--- config.mk ---
export PLATFORM = ihp-sg13g2
export DESIGN_NAME = phase_sequencer
export DESIGN_NICKNAME = d
export VERILOG_FILES = /design/src/rtl/phase_sequencer_pkg.sv /design/src/rtl/phase_next_sel.sv /design/src/rtl/phase_sequencer.sv
export SDC_FILE = /design/constraint.sdc
export NUM_CORES = 1
export LEC_CHECK = 0
export BUFFER_PORTS_ARGS = -buffer_cell sg13g2_buf_2
export CELL_PAD_IN_SITES_DETAIL_PLACEMENT = 1
export CELL_PAD_IN_SITES_GLOBAL_PLACEMENT = 1
export CORE_ASPECT_RATIO = 0.75
export CORE_UTILIZATION = 30
export DETAILED_ROUTE_END_ITERATION = 10
export PLACE_DENSITY = 0.66
export SLEW_MARGIN = 0
export SYNTH_ARGS = -nofsm -noshare
export SYNTH_HDL_FRONTEND = slang
export SYNTH_SLANG_ARGS = --single-unit
--- constraint.sdc ---
create_clock -name clk -period 1.2 [get_ports clk]
set_input_delay 0.12 -clock clk [delete_from_list [all_inputs] [get_ports clk]]
set_output_delay 0.12 -clock clk [all_outputs]
set_load 0.05 [all_outputs]
--- src/rtl/phase_sequencer_pkg.sv ---
// phase_sequencer_pkg: shared phase index constants and sequencer state type
package phase_sequencer_pkg;
  localparam int PH_DECODE = 0;
  localparam int PH_EXEC   = 1;
  localparam int PH_RDMEM  = 2;
  localparam int PH_FETCH  = 3;
  typedef enum logic {ST_RUN, ST_HALTED} state_e;
endpackage

--- src/rtl/phase_next_sel.sv ---
// phase_next_sel: finds the first unskipped phase after cur in ring order
module phase_next_sel
  import phase_sequencer_pkg::*;
#(
  parameter int NUM_PHASES = 4
) (
  input  logic [$clog2(NUM_PHASES)-1:0] cur,
  input  logic [NUM_PHASES-1:0]         skip_mask,
  output logic [$clog2(NUM_PHASES)-1:0] nxt,
  output logic                          wrap
);
  localparam int IW = $clog2(NUM_PHASES);
  logic [IW-1:0] c;
  // Scan farthest-first so the nearest unskipped candidate is the last one written
  always_comb begin
    nxt = IW'(PH_DECODE);
    c = '0;
    for (int k = NUM_PHASES - 1; k >= 1; k--) begin
      c = IW'((int'(cur) + k) % NUM_PHASES);
      if (c == IW'(PH_DECODE) || !skip_mask[c]) nxt = c;
    end
  end
  assign wrap = nxt == IW'(PH_DECODE);
endmodule

--- src/rtl/phase_sequencer.sv ---
// phase_sequencer: ring phase generator with stall, skip, boundary halt/resume and cycle counter
module phase_sequencer
  import phase_sequencer_pkg::*;
#(
  parameter int NUM_PHASES  = 4,
  parameter int RESET_PHASE = 2,
  parameter int CNT_W       = 16
) (
  input  logic                          clk,
  input  logic                          rst,
  input  logic                          stall,
  input  logic [NUM_PHASES-1:0]         skip_mask,
  input  logic                          halt_req,
  input  logic                          run,
  output logic [NUM_PHASES-1:0]         phase,
  output logic [$clog2(NUM_PHASES)-1:0] phase_idx,
  output logic                          last_phase,
  output logic                          halted,
  output logic [CNT_W-1:0]              cycle_cnt
);
  localparam int IW = $clog2(NUM_PHASES);
  state_e state_q, state_d;
  logic [IW-1:0] idx_q, idx_d, nxt;
  logic [NUM_PHASES-1:0] phase_q, phase_d;
  logic [CNT_W-1:0] cnt_q, cnt_d;
  logic last_q, last_d, wrap;
  phase_next_sel #(.NUM_PHASES(NUM_PHASES)) u_next (
    .cur(idx_q), .skip_mask(skip_mask), .nxt(nxt), .wrap(wrap)
  );
  always_comb begin
    state_d = state_q;
    idx_d = idx_q;
    cnt_d = cnt_q;
    if (state_q == ST_HALTED) begin
      if (run) begin
        state_d = ST_RUN;
        idx_d = IW'(PH_DECODE);
        cnt_d = cnt_q + CNT_W'(1);
      end
    end else if (!stall) begin
      if (wrap && halt_req) begin
        state_d = ST_HALTED;
        idx_d = IW'(PH_DECODE);
      end else begin
        idx_d = nxt;
        cnt_d = wrap ? cnt_q + CNT_W'(1) : cnt_q;
      end
    end
    phase_d = (state_d == ST_RUN) ? NUM_PHASES'(1) << idx_d : '0;
    last_d = (state_d == ST_RUN) && (idx_d == IW'(NUM_PHASES - 1));
  end
  always_ff @(posedge clk) begin
    if (rst) begin
      state_q <= ST_RUN;
      idx_q <= IW'(RESET_PHASE);
      phase_q <= NUM_PHASES'(1) << RESET_PHASE;
      last_q <= RESET_PHASE == NUM_PHASES - 1;
      cnt_q <= '0;
    end else begin
      state_q <= state_d;
      idx_q <= idx_d;
      phase_q <= phase_d;
      last_q <= last_d;
      cnt_q <= cnt_d;
    end
  end
  assign phase = phase_q;
  assign phase_idx = idx_q;
  assign last_phase = last_q;
  assign halted = state_q == ST_HALTED;
  assign cycle_cnt = cnt_q;
endmodule
==> results of run 1 <==
==> state kept, by name (all words and copies together), names as in the netlist <==
name	cells
cycle_cnt	16
halted	1
last_phase	1
phase	4
phase_idx	2
==> how the worst max path moves through the flow <==
stage                    endpoint  slack [ps]  cells past startpoint    startpoint
floorplan           cycle_cnt[14]          10                      5  cycle_cnt[8]
global placement    cycle_cnt[10]          40                      7  phase_idx[1]
detailed placement   cycle_cnt[9]          10                      7  phase_idx[1]
CTS                  cycle_cnt[9]          30                      7  phase_idx[1]
global route        cycle_cnt[13]         -30                      7  phase_idx[1]
finish               cycle_cnt[9]          80                      7  phase_idx[1]
==> cells in the mapped netlist, types with 2 or more instances <==
cell      instances  area share, %
nor3_1            6            2.5
nor2_1           23            7.6
o21ai_1           5            2.1
nand2_1           6            2.0
and4_1            2            1.3
and3_1            3            1.7
a22oi_1           2           0.99
buf_1             2           0.66
xor2_1           15            9.9
nor2b_1           4            1.6
nand3_1           7            2.9
nand2b_1          3            1.2
nand4_1           9            4.5
dfrbpq_1         24             53
buf_4             2            1.3
and2_1            3            1.2
inv_1             2           0.49
==> kinds of logic (layout without fill, tap and decap cells) <==
family          Yosys count  after routing  synth area share [%]
simple gates             69             69                  28.0
other cells               1             24                 0.330
xor+xnor                 15             15                  9.89
flops                    24             24                  53.4
buf+inv                   7             58                  3.55
compound gates           10             10                  4.78
==> area by class of cell <==
| type | instances | area (sq um) | area share (%) |
|---|---|---|---|
| sequential | 24 | 1180 | 41.7 |
| multi-input combinational | 94 | 949 | 33.4 |
| timing repair buffer | 48 | 428 | 15.1 |
| tie | 24 | 174 | 6.13 |
| clock buffer | 8 | 94.3 | 3.32 |
| inverter | 2 | 10.9 | 0.383 |
==> what timing repair did <==
item,in CTS,in global routing
resized for setup,0,6
setup endpoints to repair,1,17
setup buffers,1,4
pin swaps,0,8
hold buffers,0,0
==> per-layer routing <==
| metal | vias to the layer above | wire, um | track usage (%) |
|---|---|---|---|
| Metal1 | 574 | - | - |
| Metal2 | 465 | 2630 | 11.8 |
| Metal3 | 8 | 1930 | 6.85 |
| Metal4 | 0 | 64 | 0 |
| Metal5 | - | 0 | 0 |
==> power by group <==
group,switching [mW],internal [mW],total (mW)
clock,0.192,0.182,0.375
sequential,0.00906,1.11,1.12
combinational,0.125,0.0649,0.190
total,0.326,1.35,1.68
==> stage by stage <==
stage	hold WS [ps]	total power [mW]	instances
floorplan	266	1.25	149
global placement	299	1.30	187
detailed placement	298	1.31	187
CTS	85.3	1.67	196
global route	87.6	1.74	200
finish	84.3	1.68	200
==> layout by cell type (no fill, tap or decap) <==
cell type,synthesis,routed
a22oi_1,2,2
nand2b_1,3,3
nor2_1,23,22
tiehi,1,24
and4_2,0,1
or2_2,1,1
o21ai_1,5,5
nand2_1,6,5
nor2_2,0,1
dfrbpq_1,24,20
dfrbpq_2,0,4
a21oi_2,1,1
and3_1,3,3
and4_1,2,1
a21oi_1,1,1
and2_1,3,3
nand2_2,0,1
xor2_1,15,15
nor3_1,6,6
nand4_1,9,9
buf_8,1,1
or2_1,1,1
inv_1,2,2
nor2b_1,4,4
buf_2,0,35
buf_1,2,15
nand3_1,7,7
buf_4,2,5
or3_1,1,1
a221oi_1,1,1
==> summary.md, run 1 <==
| Metric | Value |
|---|---|
| Status | `finished clean` |
| Filler cell count | `508` |
| Detailed-route DRC error count | `0` |
| Pins over their fanout limit | `0` |
| Clock sink count | `24` |
| # setup viols final | `0` |
| Hpwl dp | `between 3000 and 4000 um` |
| CP max-delay cell | `dfrbpq_2` |
| Max-cap check violation count | `0` |
| Count of state elements after synthesis | `24` |
| H-tree lvl count | `2` |
| Drt wl/cell | `roughly 23 um` |
| Clk buf depth | `2` |
| Port Buf Inserts | `31` |
| Ports | `33` |
| Worst Setup End Kind | `flop` |
| Reg2Reg Setup Slack | `between 80 and 90 ps` |
| Area post-placement | `roughly 2700 sq um` |
| Syn Inst Count | `126` |
| Util after Layout | `around 40%` |
| Antenna viol nets, final | `0` |
| Hold WC Path Type | `in2reg` |
| CTS tree | `built` |
| Chip Height | `about 110 um` |
| Leakage | `about 260 nW` |
| Worst vdd ir | `about 0.0048 V` |
| Initial Utilization | `a little under a third` |
| Fin crit share | `between 90% and 100%` |
| Avg Inst Size Synth | `17.5 sq um` |
| Worst-skew pair later-pin latency | `200 ps` |
| First-pass DRT Iterations | `4` |
| Total grt overflow | `0` |
| Worst EP arrival | `1190 ps` |
| # diodes | `0` |
| Synth-to-Final Area Change | `29.0%` |
| Synthesized area | `roughly 2200 sq um` |
| HP Start | `rst` |
| Fraction of layout cells with a size suffix above 1 | `roughly a quarter` |
| Fin worst setup slack | `84.6 ps` |
| Die area | `between 10,000 and 15,000 sq um` |
| Final hold vios | `0` |
| R2r worst-path depth | `7` |
| Clk_skew | `~4.8 ps` |
| Worst Max-Slew Pin Slew | `220 ps` |
| Distinct cells, synth | `25` |
| Nets | `about 210` |
| Vias in the first global route | `roughly 1,100` |
| Pre-CTS setup slack | `between 10 and 15 ps` |
| Critical path's top delay family | `buffers and inverters` |
| Clock-pin slew on the worst setup and hold paths | `approximately 50 ps` |
| Slew margin rel. | `about nine tenths` |
| Tapcells | `0` |
| RSZ-0062 raised after global routing | `true` |
| Buf/Inv on CP | `2` |
| Total track usage | `around 4.5%` |
| Main synth FF type | `dfrbpq_1` |
| Synth Warn # | `1` |
| Critical Path Max Stage Delay | `about 220 ps` |
| Die Wd | `~130 um` |
| WHS Endpoint | `phase[0]` |
| CP Max Fanout | `8` |
| Max-slew violation count | `0` |
| DRT iter0 DRCs | `64` |
| Vias/cell | `5.24` |
| Vias | `approximately 1,000` |
| Power Density | `approximately 590 nW/um^2` |
| Crit start category | `flop` |
| Site Rows | `19` |
| Ordered list of cells on the worst path | `o21ai_1 > a221oi_1 > buf_2 > buf_8 > nand4_1 > xor2_1 > nor2_1` |
| Fmax | `between 800 and 900 MHz` |
| Pin count of the biggest net entering global routing | `9` |
| Initial antenna violation count | `0` |
| Worst hold stages | `2` |
| Reg2reg end | `cycle_cnt[9]` |
| Root Buffer | `buf_4` |
| Placer Congestion | `~0.47` |
| CP required | `roughly 1300 ps` |
| Core area | `approximately 7100 sq um` |
| Reg2reg start | `phase_idx[1]` |
| Crit Path Class | `reg2reg` |
| Finished Cell Area | `~2800 sq um` |
| Fin Setup TNS | `0 ps` |
| Post-synthesis sequential area ratio | `around 53%` |
| Tmin final | `~1100 ps` |
| First-pass GRT wire length | `7320 um` |
| Final wirelength | `about 4600 um` |
| CTS Buf Count | `5` |
No activity file was read; power rests on OpenSTA's default activity.
==> run 2: changes to the inputs <==
CTS_CLUSTER_SIZE = 4   (was default)
PLACE_DENSITY = 0.65   (was 0.66)
SYNTH_HIERARCHICAL = 1   (was default)
==> run 2 against run 1 <==
Net effect:
- sequential power hardly changed
- largest cell class is now multi-input combinational cells
- utilization is 1.1 points higher
- clock skew is 0.55 ps higher
- final cell count is 14% higher
- largest power group unchanged
- critical path type unchanged
==> summary.md, run 2 <==
| Metric | Value |
|---|---|
| Ports | `33 (unchanged)` |
| Clk buf depth | `2 (unchanged)` |
| Worst EP arrival | `1230 ps (+40 ps)` |
| Fin worst setup slack | `57.0 ps (-27.6 ps)` |
| Chip Height | `113 um (+3.8%)` |
| Worst Setup End Kind | `flop` |
| Worst vdd ir | `0.00416 V (-12%)` |
| Vias/cell | `5.13 (-2.0%)` |
| Synth Warn # | `4 (+3)` |
| Slew margin rel. | `92.8% (+1.6 points)` |
| Count of state elements after synthesis | `24 (unchanged)` |
| Most numerous cell in the Yosys netlist | `dfrbpq_1` |
| Placer Congestion | `0.471 (-0.15%)` |
| Vias | `1,175 (+12%)` |
| Most common cell after layout, fill and taps aside | `buf_2` |
| Site Rows | `20 (+1)` |
| Distinct cells, synth | `28 (+12%)` |
| Synthesized area | `2460 sq um (+12%)` |
| CP required | `1280 ps (about the same)` |
| Pre-CTS setup slack | `-39.1 ps (-52.2 ps)` |
| Max-slew violation count | `0 (unchanged)` |
| Fin Setup TNS | `0 ps (unchanged)` |
| Port Buf Inserts | `31 (unchanged)` |
| Part of the power in registers | `66.1% (-0.3 points)` |
| Worst Max-Slew Pin Slew | `181 ps (-39.4 ps)` |
| Fmax | `875 MHz (-2.4%)` |
| Util after Layout | `41.3% (+1.1 points)` |
| Number of cells after detailed placement | `213 (+14%)` |
| Finished Cell Area | `3250 sq um (+15%)` |
| Initial antenna violation count | `0 (unchanged)` |
| Hpwl dp | `3810 um (+4.9%)` |
| Worst hold stages | `4 (+2)` |
| H-tree lvl count | `2 (unchanged)` |
| # setup viols final | `0 (unchanged)` |
| Hold WC Path Type | `in2reg` |
| Switching share of power | `19.1% (-0.37 points)` |
| Synth top area cells | `dfrbpq_1 48%, mux2_1 10%, nor2_1 6.2%` |
| Final hold vios | `0 (unchanged)` |
| Post-synthesis sequential area ratio | `47.9% (-5.6 points)` |
| Final wirelength | `4940 um (+6.8%)` |
| HP Start | `run` |
| Pint | `1.37 mW (+1.2%)` |
| Area share of the largest cell type after synthesis | `47.9% (-5.6 points)` |
| Syn Inst Count | `146 (+16%)` |
| Pins over their fanout limit | `0 (unchanged)` |
| WHS Endpoint | `phase_idx[1]` |
| Tmin final | `1140 ps (+27.6 ps)` |
| Leakage | `277 nW (+8.2%)` |
| P_sw | `323 uW (-1.1%)` |
| Clk network pwr share | `21.3% (-1.0 points)` |
| Leading area contributor after synthesis | `dfrbpq_1` |
| First-pass DRT Iterations | `4 (unchanged)` |
| Synth-to-Final Area Change | `32.3%` |
| Crit start category | `flop` |
| Pwr Total | `1.69 mW (+0.78%)` |
| Total grt overflow | `0 (unchanged)` |
| First-pass GRT wire length | `7640 um (+4.3%)` |
| Die Wd | `139 um (+4.2%)` |
| Reg2Reg Setup Slack | `60 ps (-30 ps)` |
| Vias in the first global route | `1,244 (+12%)` |
| # diodes | `0 (unchanged)` |
| Avg Inst Size Synth | `16.8 sq um (-3.7%)` |
| Combinational share of power | `12.6% (+1.3 points)` |
| Fin crit share | `95.3% (+2.3 points)` |
| CTS tree | `built` |
| Clk_skew | `5.35 ps (+0.547 ps)` |
| Initial Utilization | `31.2% (+0.056 points)` |
| Hold WS | `220 ps (+136 ps)` |
| Core area | `7870 sq um (+11%)` |
| Worst-skew pair later-pin latency | `200 ps (about the same)` |
| Most frequent cells in the layout | `36 x buf_2, 24 x buf_1, 24 x tiehi, 21 x nor2_1, 17 x dfrbpq_1` |
| CP Max Fanout | `8 (unchanged)` |
| Status | `finished clean` |
| Max FFs per register | `16 (unchanged)` |
| DRT iter0 DRCs | `50 (-22%)` |
| Total track usage | `4.37% (-0.17 points)` |
| Pin count of the biggest net entering global routing | `9 (unchanged)` |
| R2r worst-path depth | `7 (unchanged)` |
| Nets | `237 (+14%)` |
| Crit Path Class | `reg2reg` |
| Antenna viol nets, final | `0 (unchanged)` |
| Clock sink count | `24 (unchanged)` |
| Reg2reg start | `phase_idx[1]` |
| Die area | `15,800 sq um (+8.2%)` |
| CTS Buf Count | `5 (unchanged)` |
| RSZ-0062 raised after global routing | `true` |
| Power Density | `521 nW/um^2 (-12%)` |
| Synth top cells by count | `24 x dfrbpq_1, 21 x nor2_1, 15 x nor2b_1, 14 x mux2_1, 9 x nor3_1` |
| Max-cap check violation count | `0 (unchanged)` |
| Area post-placement | `3000 sq um (+11%)` |
| Fraction of layout cells with a size suffix above 1 | `31.0% (+6.0 points)` |
| Clock-pin slew on the worst setup and hold paths | `50 ps (about the same)` |
| Drt wl/cell | `21.6 um (-6.7%)` |
| Tapcells | `0 (unchanged)` |
| Detailed-route DRC error count | `0 (unchanged)` |
| Main synth FF type | `dfrbpq_1` |
| Final cell count without fillers | `229 (+14%)` |
| Root Buffer | `buf_4` |
| Reg2reg end | `cycle_cnt[14]` |
run 2: cell count changes in the layout (fill, tap and decap cells not counted), sizes merged, moves of 2 or more:
cell,before,now
and3,3,0
nand3,7,2
xor2,15,0
a21oi,2,6
inv,2,8
nand2b,3,1
nor3,6,9
buf,56,68
nor2b,4,15
and2,3,0
nand4,9,1
nor4,0,11
and4,2,0
mux2,0,14
run 2: cells by family (layout without fill, tap and decap cells):
group	Yosys count	in the layout	synth area share, %
and+or+nand+nor	74	74	28.4
AOI/OAI and AO/OA	16	16	6.49
xor gates and xnor gates	1	1	0.591
other	1	24	0.295
muxes	14	14	10.3
buffers and inverters	16	76	6.06
DFF	24	24	47.9
run 2: worst max-delay path by stage:
stage / from / endpoint / slack (ps)
6_report: phase_idx[1] / cycle_cnt[14] / 60
5_1_grt: phase_idx[1] / phase[3] / -30
3_5_place_dp: skip_mask[2] / cycle_cnt[8] / -40
3_3_place_gp: phase_idx[1] / cycle_cnt[11] / 10
4_1_cts: phase_idx[1] / cycle_cnt[14] / 3
2_1_floorplan: phase_idx[1] / cycle_cnt[3] / -20
run 2: layout make-up:
cell class	count	area [sq um]
Timing Repair Buffer	60	523
Clock buffer	8	94.3
Sequential cell	24	1190
Tie cell	24	174
Fill cell	583	4620
Multi-Input combinational cell	105	1230
Inverter	8	43.5
run 2: critical path, stage by stage, from the launching register on:
cell	delay, ps
dfrbpq_2	200
o21ai_1	70
a21oi_2	80
nor2b_2	120
a22oi_1	80
buf_4	130
nor4_2	160
mux2_1	190
run 2: routing by layer:
metal,vias to the layer above,part of all wire [%],wire length (um),GRT usage (%)
Metal5,-,0,0,0
Metal4,0,0.30,15,0
Metal3,2,44,2160,6.73
Metal2,510,56,2770,11.4
Metal1,663,-,-,-
run 2: repair_timing:
action | 4_1_cts | 5_1_grt
pin swaps | 1 | 6
gates resized for setup | 4 | 8
endpoints found under the setup margin | 5 | 18
hold buffers | 0 | 0
setup buffers | 1 | 7
run 2: power by group through the flow:
stage | combinational (mW) | clock [mW] | sequential [mW]
after detailed placement | 0.192 | 0 | 1.13
after CTS | 0.198 | 0.383 | 1.12
after floorplan | 0.0854 | 0 | 1.17
after global placement | 0.186 | 0 | 1.13
after global routing | 0.234 | 0.412 | 1.12
final | 0.213 | 0.361 | 1.12
==> run 3: changes to the inputs <==
ABC_AREA = 1   (was default)
PLACE_DENSITY = 0.68   (was 0.65)
==> run 3 against run 2 <==
Net effect:
- the run now ends with negative setup slack unresolved
- cell area increased by 1.1%
- utilization increased by 4.6 points
- final cell count increased by 15%
- critical path type unchanged
==> summary.md, run 3 <==
| Metric | Value |
|---|---|
| Hold WC Path Type | `in2reg` |
| Vias/cell | `4.52 (-12%)` |
| Pins over their fanout limit | `0 (unchanged)` |
| Synth top cells by count | `26 x nor2_1, 24 x dfrbpq_1, 24 x nand2_1, 19 x inv_1, 16 x nor3_1` |
| Hold WS | `67.5 ps (-153 ps)` |
| R2r worst-path depth | `16 (+9)` |
| Final hold vios | `0 (unchanged)` |
| Worst Max-Slew Pin Slew | `193 ps (+12.0 ps)` |
| Vias in the first global route | `1,270 (+2.1%)` |
| Die area | `15,000 sq um (-5.4%)` |
| Pint | `1.73 mW (+26%)` |
| Worst EP arrival | `1970 ps (+740 ps)` |
| Most frequent cells in the layout | `48 x buf_1, 33 x buf_2, 24 x tiehi, 22 x dfrbpq_1, 20 x nand2_1` |
| Placer Congestion | `0.469 (-0.42%)` |
| Reg2reg end | `cycle_cnt[14]` |
| Detailed-route DRC error count | `0 (unchanged)` |
| Combinational share of power | `35.0% (+22 points)` |
| Worst-skew pair later-pin latency | `200 ps (about the same)` |
| Hpwl dp | `3900 um (+2.3%)` |
| Crit Path Class | `reg2reg` |
| Clk network pwr share | `15.0% (-6.3 points)` |
| Area of the multi-input gates | `1070 sq um (-13%)` |
| CTS Buf Count | `5 (unchanged)` |
| Power Density | `748 nW/um^2 (+44%)` |
| Syn Inst Count | `156 (+6.8%)` |
| Initial Utilization | `31.7% (+0.51 points)` |
| Nets | `272 (+15%)` |
| Worst hold stages | `2 (-2)` |
| Clk buf depth | `2 (unchanged)` |
| Tapcells | `0 (unchanged)` |
| Ports | `33 (unchanged)` |
| Reg2reg start | `phase_idx[0]` |
| Failing checks | `negative setup slack` |
| Initial antenna violation count | `0 (unchanged)` |
| Pre-CTS setup slack | `-631 ps (-592 ps)` |
| Max-cap check violation count | `0 (unchanged)` |
| Reg area | `1180 sq um (-0.76%)` |
| Antenna viol nets, final | `0 (unchanged)` |
| Wl on Metal2 | `2910 um (+5.1%)` |
| Filler cell count | `546 (-6.3%)` |
| First-pass GRT wire length | `7960 um (+4.1%)` |
| Leakage | `227 nW (-18%)` |
| Most numerous cell in the Yosys netlist | `nor2_1` |
| # hold bufs at CTS | `0 (unchanged)` |
| CTS tree | `built` |
| Max FFs per register | `16 (unchanged)` |
| Fin crit share | `157% (+62 points)` |
| Clock-pin slew on the worst setup and hold paths | `50 ps (about the same)` |
| Clk_skew | `1.19 ps (-4.16 ps)` |
| Distinct cells, synth | `24 (-14%)` |
| Status | `complete, but fails checks` |
| Synthesized area | `2270 sq um (-7.5%)` |
| Root Buffer | `buf_4` |
| RSZ-0062 raised after global routing | `true` |
| Vias | `1,194 (+1.6%)` |
| Pwr Total | `2.46 mW (+45%)` |
| Worst Setup End Kind | `flop` |
| Area share of the largest cell type after synthesis | `51.7% (+3.9 points)` |
| Worst vdd ir | `0.00536 V (+29%)` |
| Fin worst setup slack | `-681 ps (-738 ps)` |
| Switching share of power | `29.9% (+11 points)` |
| CP required | `1280 ps (about the same)` |
| CP Max Fanout | `8 (unchanged)` |
| Die Wd | `136 um (-2.8%)` |
| Count of state elements after synthesis | `24 (unchanged)` |
| Tmin final | `1880 ps (+738 ps)` |
| Max layer used | `Metal4` |
| Total track usage | `4.83% (+0.46 points)` |
| Reg2Reg Setup Slack | `-680 ps (-740 ps)` |
| # diodes | `0 (unchanged)` |
| # setup viols final | `24 (+24)` |
| Core area | `7170 sq um (-8.9%)` |
| Synth Warn # | `4 (unchanged)` |
| First-pass DRT Iterations | `4 (unchanged)` |
| P_sw | `735 uW (+130%)` |
| Leading area contributor after synthesis | `dfrbpq_1` |
| Main synth FF type | `dfrbpq_1` |
| Synth top area cells | `dfrbpq_1 52%, nor2_1 8.3%, nand2_1 7.7%` |
| Site Rows | `19 (-5.0%)` |
| Avg Inst Size Synth | `14.6 sq um (-13%)` |
| Clock sink count | `24 (unchanged)` |
| Metal3 wire length | `2060 um (-4.5%)` |
| Fmax | `532 MHz (-39%)` |
| Slew margin rel. | `92.3% (-0.48 points)` |
| Crit start category | `flop` |
| Final wirelength | `4990 um (+0.93%)` |
| Metal4 WL post-DR | `18 um (+20%)` |
| Max-slew violation count | `0 (unchanged)` |
| Most common cell after layout, fill and taps aside | `buf_1` |
| DRT iter0 DRCs | `44 (-12%)` |
| HP Start | `rst` |
| Synth-to-Final Area Change | `44.6%` |
| Part of the power in registers | `50.0% (-16 points)` |
| Fraction of layout cells with a size suffix above 1 | `33.7% (+2.7 points)` |
| Chip Height | `110 um (-2.6%)` |
| Port Buf Inserts | `31 (unchanged)` |
| Drt wl/cell | `18.9 um (-12%)` |
| H-tree lvl count | `2 (unchanged)` |
| WHS Endpoint | `cycle_cnt[7]` |
| Post-synthesis sequential area ratio | `51.7% (+3.9 points)` |
| Total grt overflow | `0 (unchanged)` |
| Pin count of the biggest net entering global routing | `9 (unchanged)` |
## run 3: changes by cell type in the layout (fill, tap and decap cells not counted), moves of 6 or more
cell,previous run,this run
nand3_1,2,9
nor2_2,1,15
nand2_1,6,20
mux2_1,14,0
inv_1,8,14
buf_1,24,48
inv_2,0,6
nor4_2,9,0
nor2b_1,14,3
nand2_2,1,10
## run 3: per-stage QoR
step / utilization (%) / cells / setup TNS [ps] / instance area (sq um)
after floorplan: - / 179 / -5480 / 2460
after global placement: 42.2 / 248 / -7000 / 3020
after detailed placement: 42.2 / 248 / -7760 / 3020
after CTS: 45.1 / 262 / -8180 / 3240
after global routing: 45.9 / 264 / -13080 / 3290
final: 45.9 / 264 / -9070 / 3290
## run 3: cell families after synthesis
| group | synth area share (%) |
|---|---|
| AOI/OAI and AO/OA | 3.11 |
| buffers and inverters | 5.99 |
| xor gates and xnor gates | 1.28 |
| other | 0.319 |
| and+or+nand+nor | 37.6 |
| DFF | 51.7 |
## run 3: power groups by stage
stage / clock [mW] / sequential (mW) / combinational, mW
global placement: 0 / 1.25 / 0.747
detailed placement: 0 / 1.25 / 0.752
CTS: 0.388 / 1.23 / 0.830
floorplan: 0 / 1.39 / 0.353
finish: 0.368 / 1.23 / 0.861
global route: 0.423 / 1.23 / 0.954
## run 3: worst max-delay path: stages (launching register included)
cell      delay [ps]
dfrbpq_2         250
xnor2_1          150
nand2_1          110
buf_1             90
nor2b_2           90
nor2_2            70
inv_2             30
nor2_2            40
nand3_1           80
nand2_2           40
nand4_1          150
nor3_2           110
nand3_1          130
nor3_2           170
and2_2           170
nor2_2            40
nor2_2            40
## run 3: worst max-delay path by stage
| stage | start | end | slack, ps | cells after the start |
|---|---|---|---|---|
| finish | phase_idx[0] | cycle_cnt[14] | -680 | 16 |
| global route | phase_idx[0] | cycle_cnt[14] | -890 | 17 |
| global placement | phase_idx[0] | cycle_cnt[14] | -560 | 19 |
| floorplan | phase_idx[0] | cycle_cnt[14] | -660 | 19 |
| CTS | phase_idx[0] | cycle_cnt[14] | -650 | 19 |
| detailed placement | phase_idx[0] | cycle_cnt[14] | -630 | 17 |
## run 3: repair_timing
action,4_1_cts,5_1_grt
gates resized for setup,16,11
endpoints found under the hold margin,0,0
pin swaps,6,5
setup buffers,7,5
gates cloned,0,0
endpoints found under the setup margin,24,24
## run 3: final cells by class
| class | count | area share [%] |
|---|---|---|
| timing repair buffer | 79 | 19.5 |
| multi-input combinational | 108 | 32.5 |
| clock buffer | 8 | 2.87 |
| sequential | 24 | 35.9 |
| tie | 24 | 5.30 |
| inverter | 21 | 3.97 |
## run 3: layer usage
metal | GRT usage, % | vias to the layer above
Metal1 | - | 698
Metal2 | 12.4 | 490
Metal3 | 7.42 | 6
Metal4 | 0 | 0
Metal5 | 0 | -
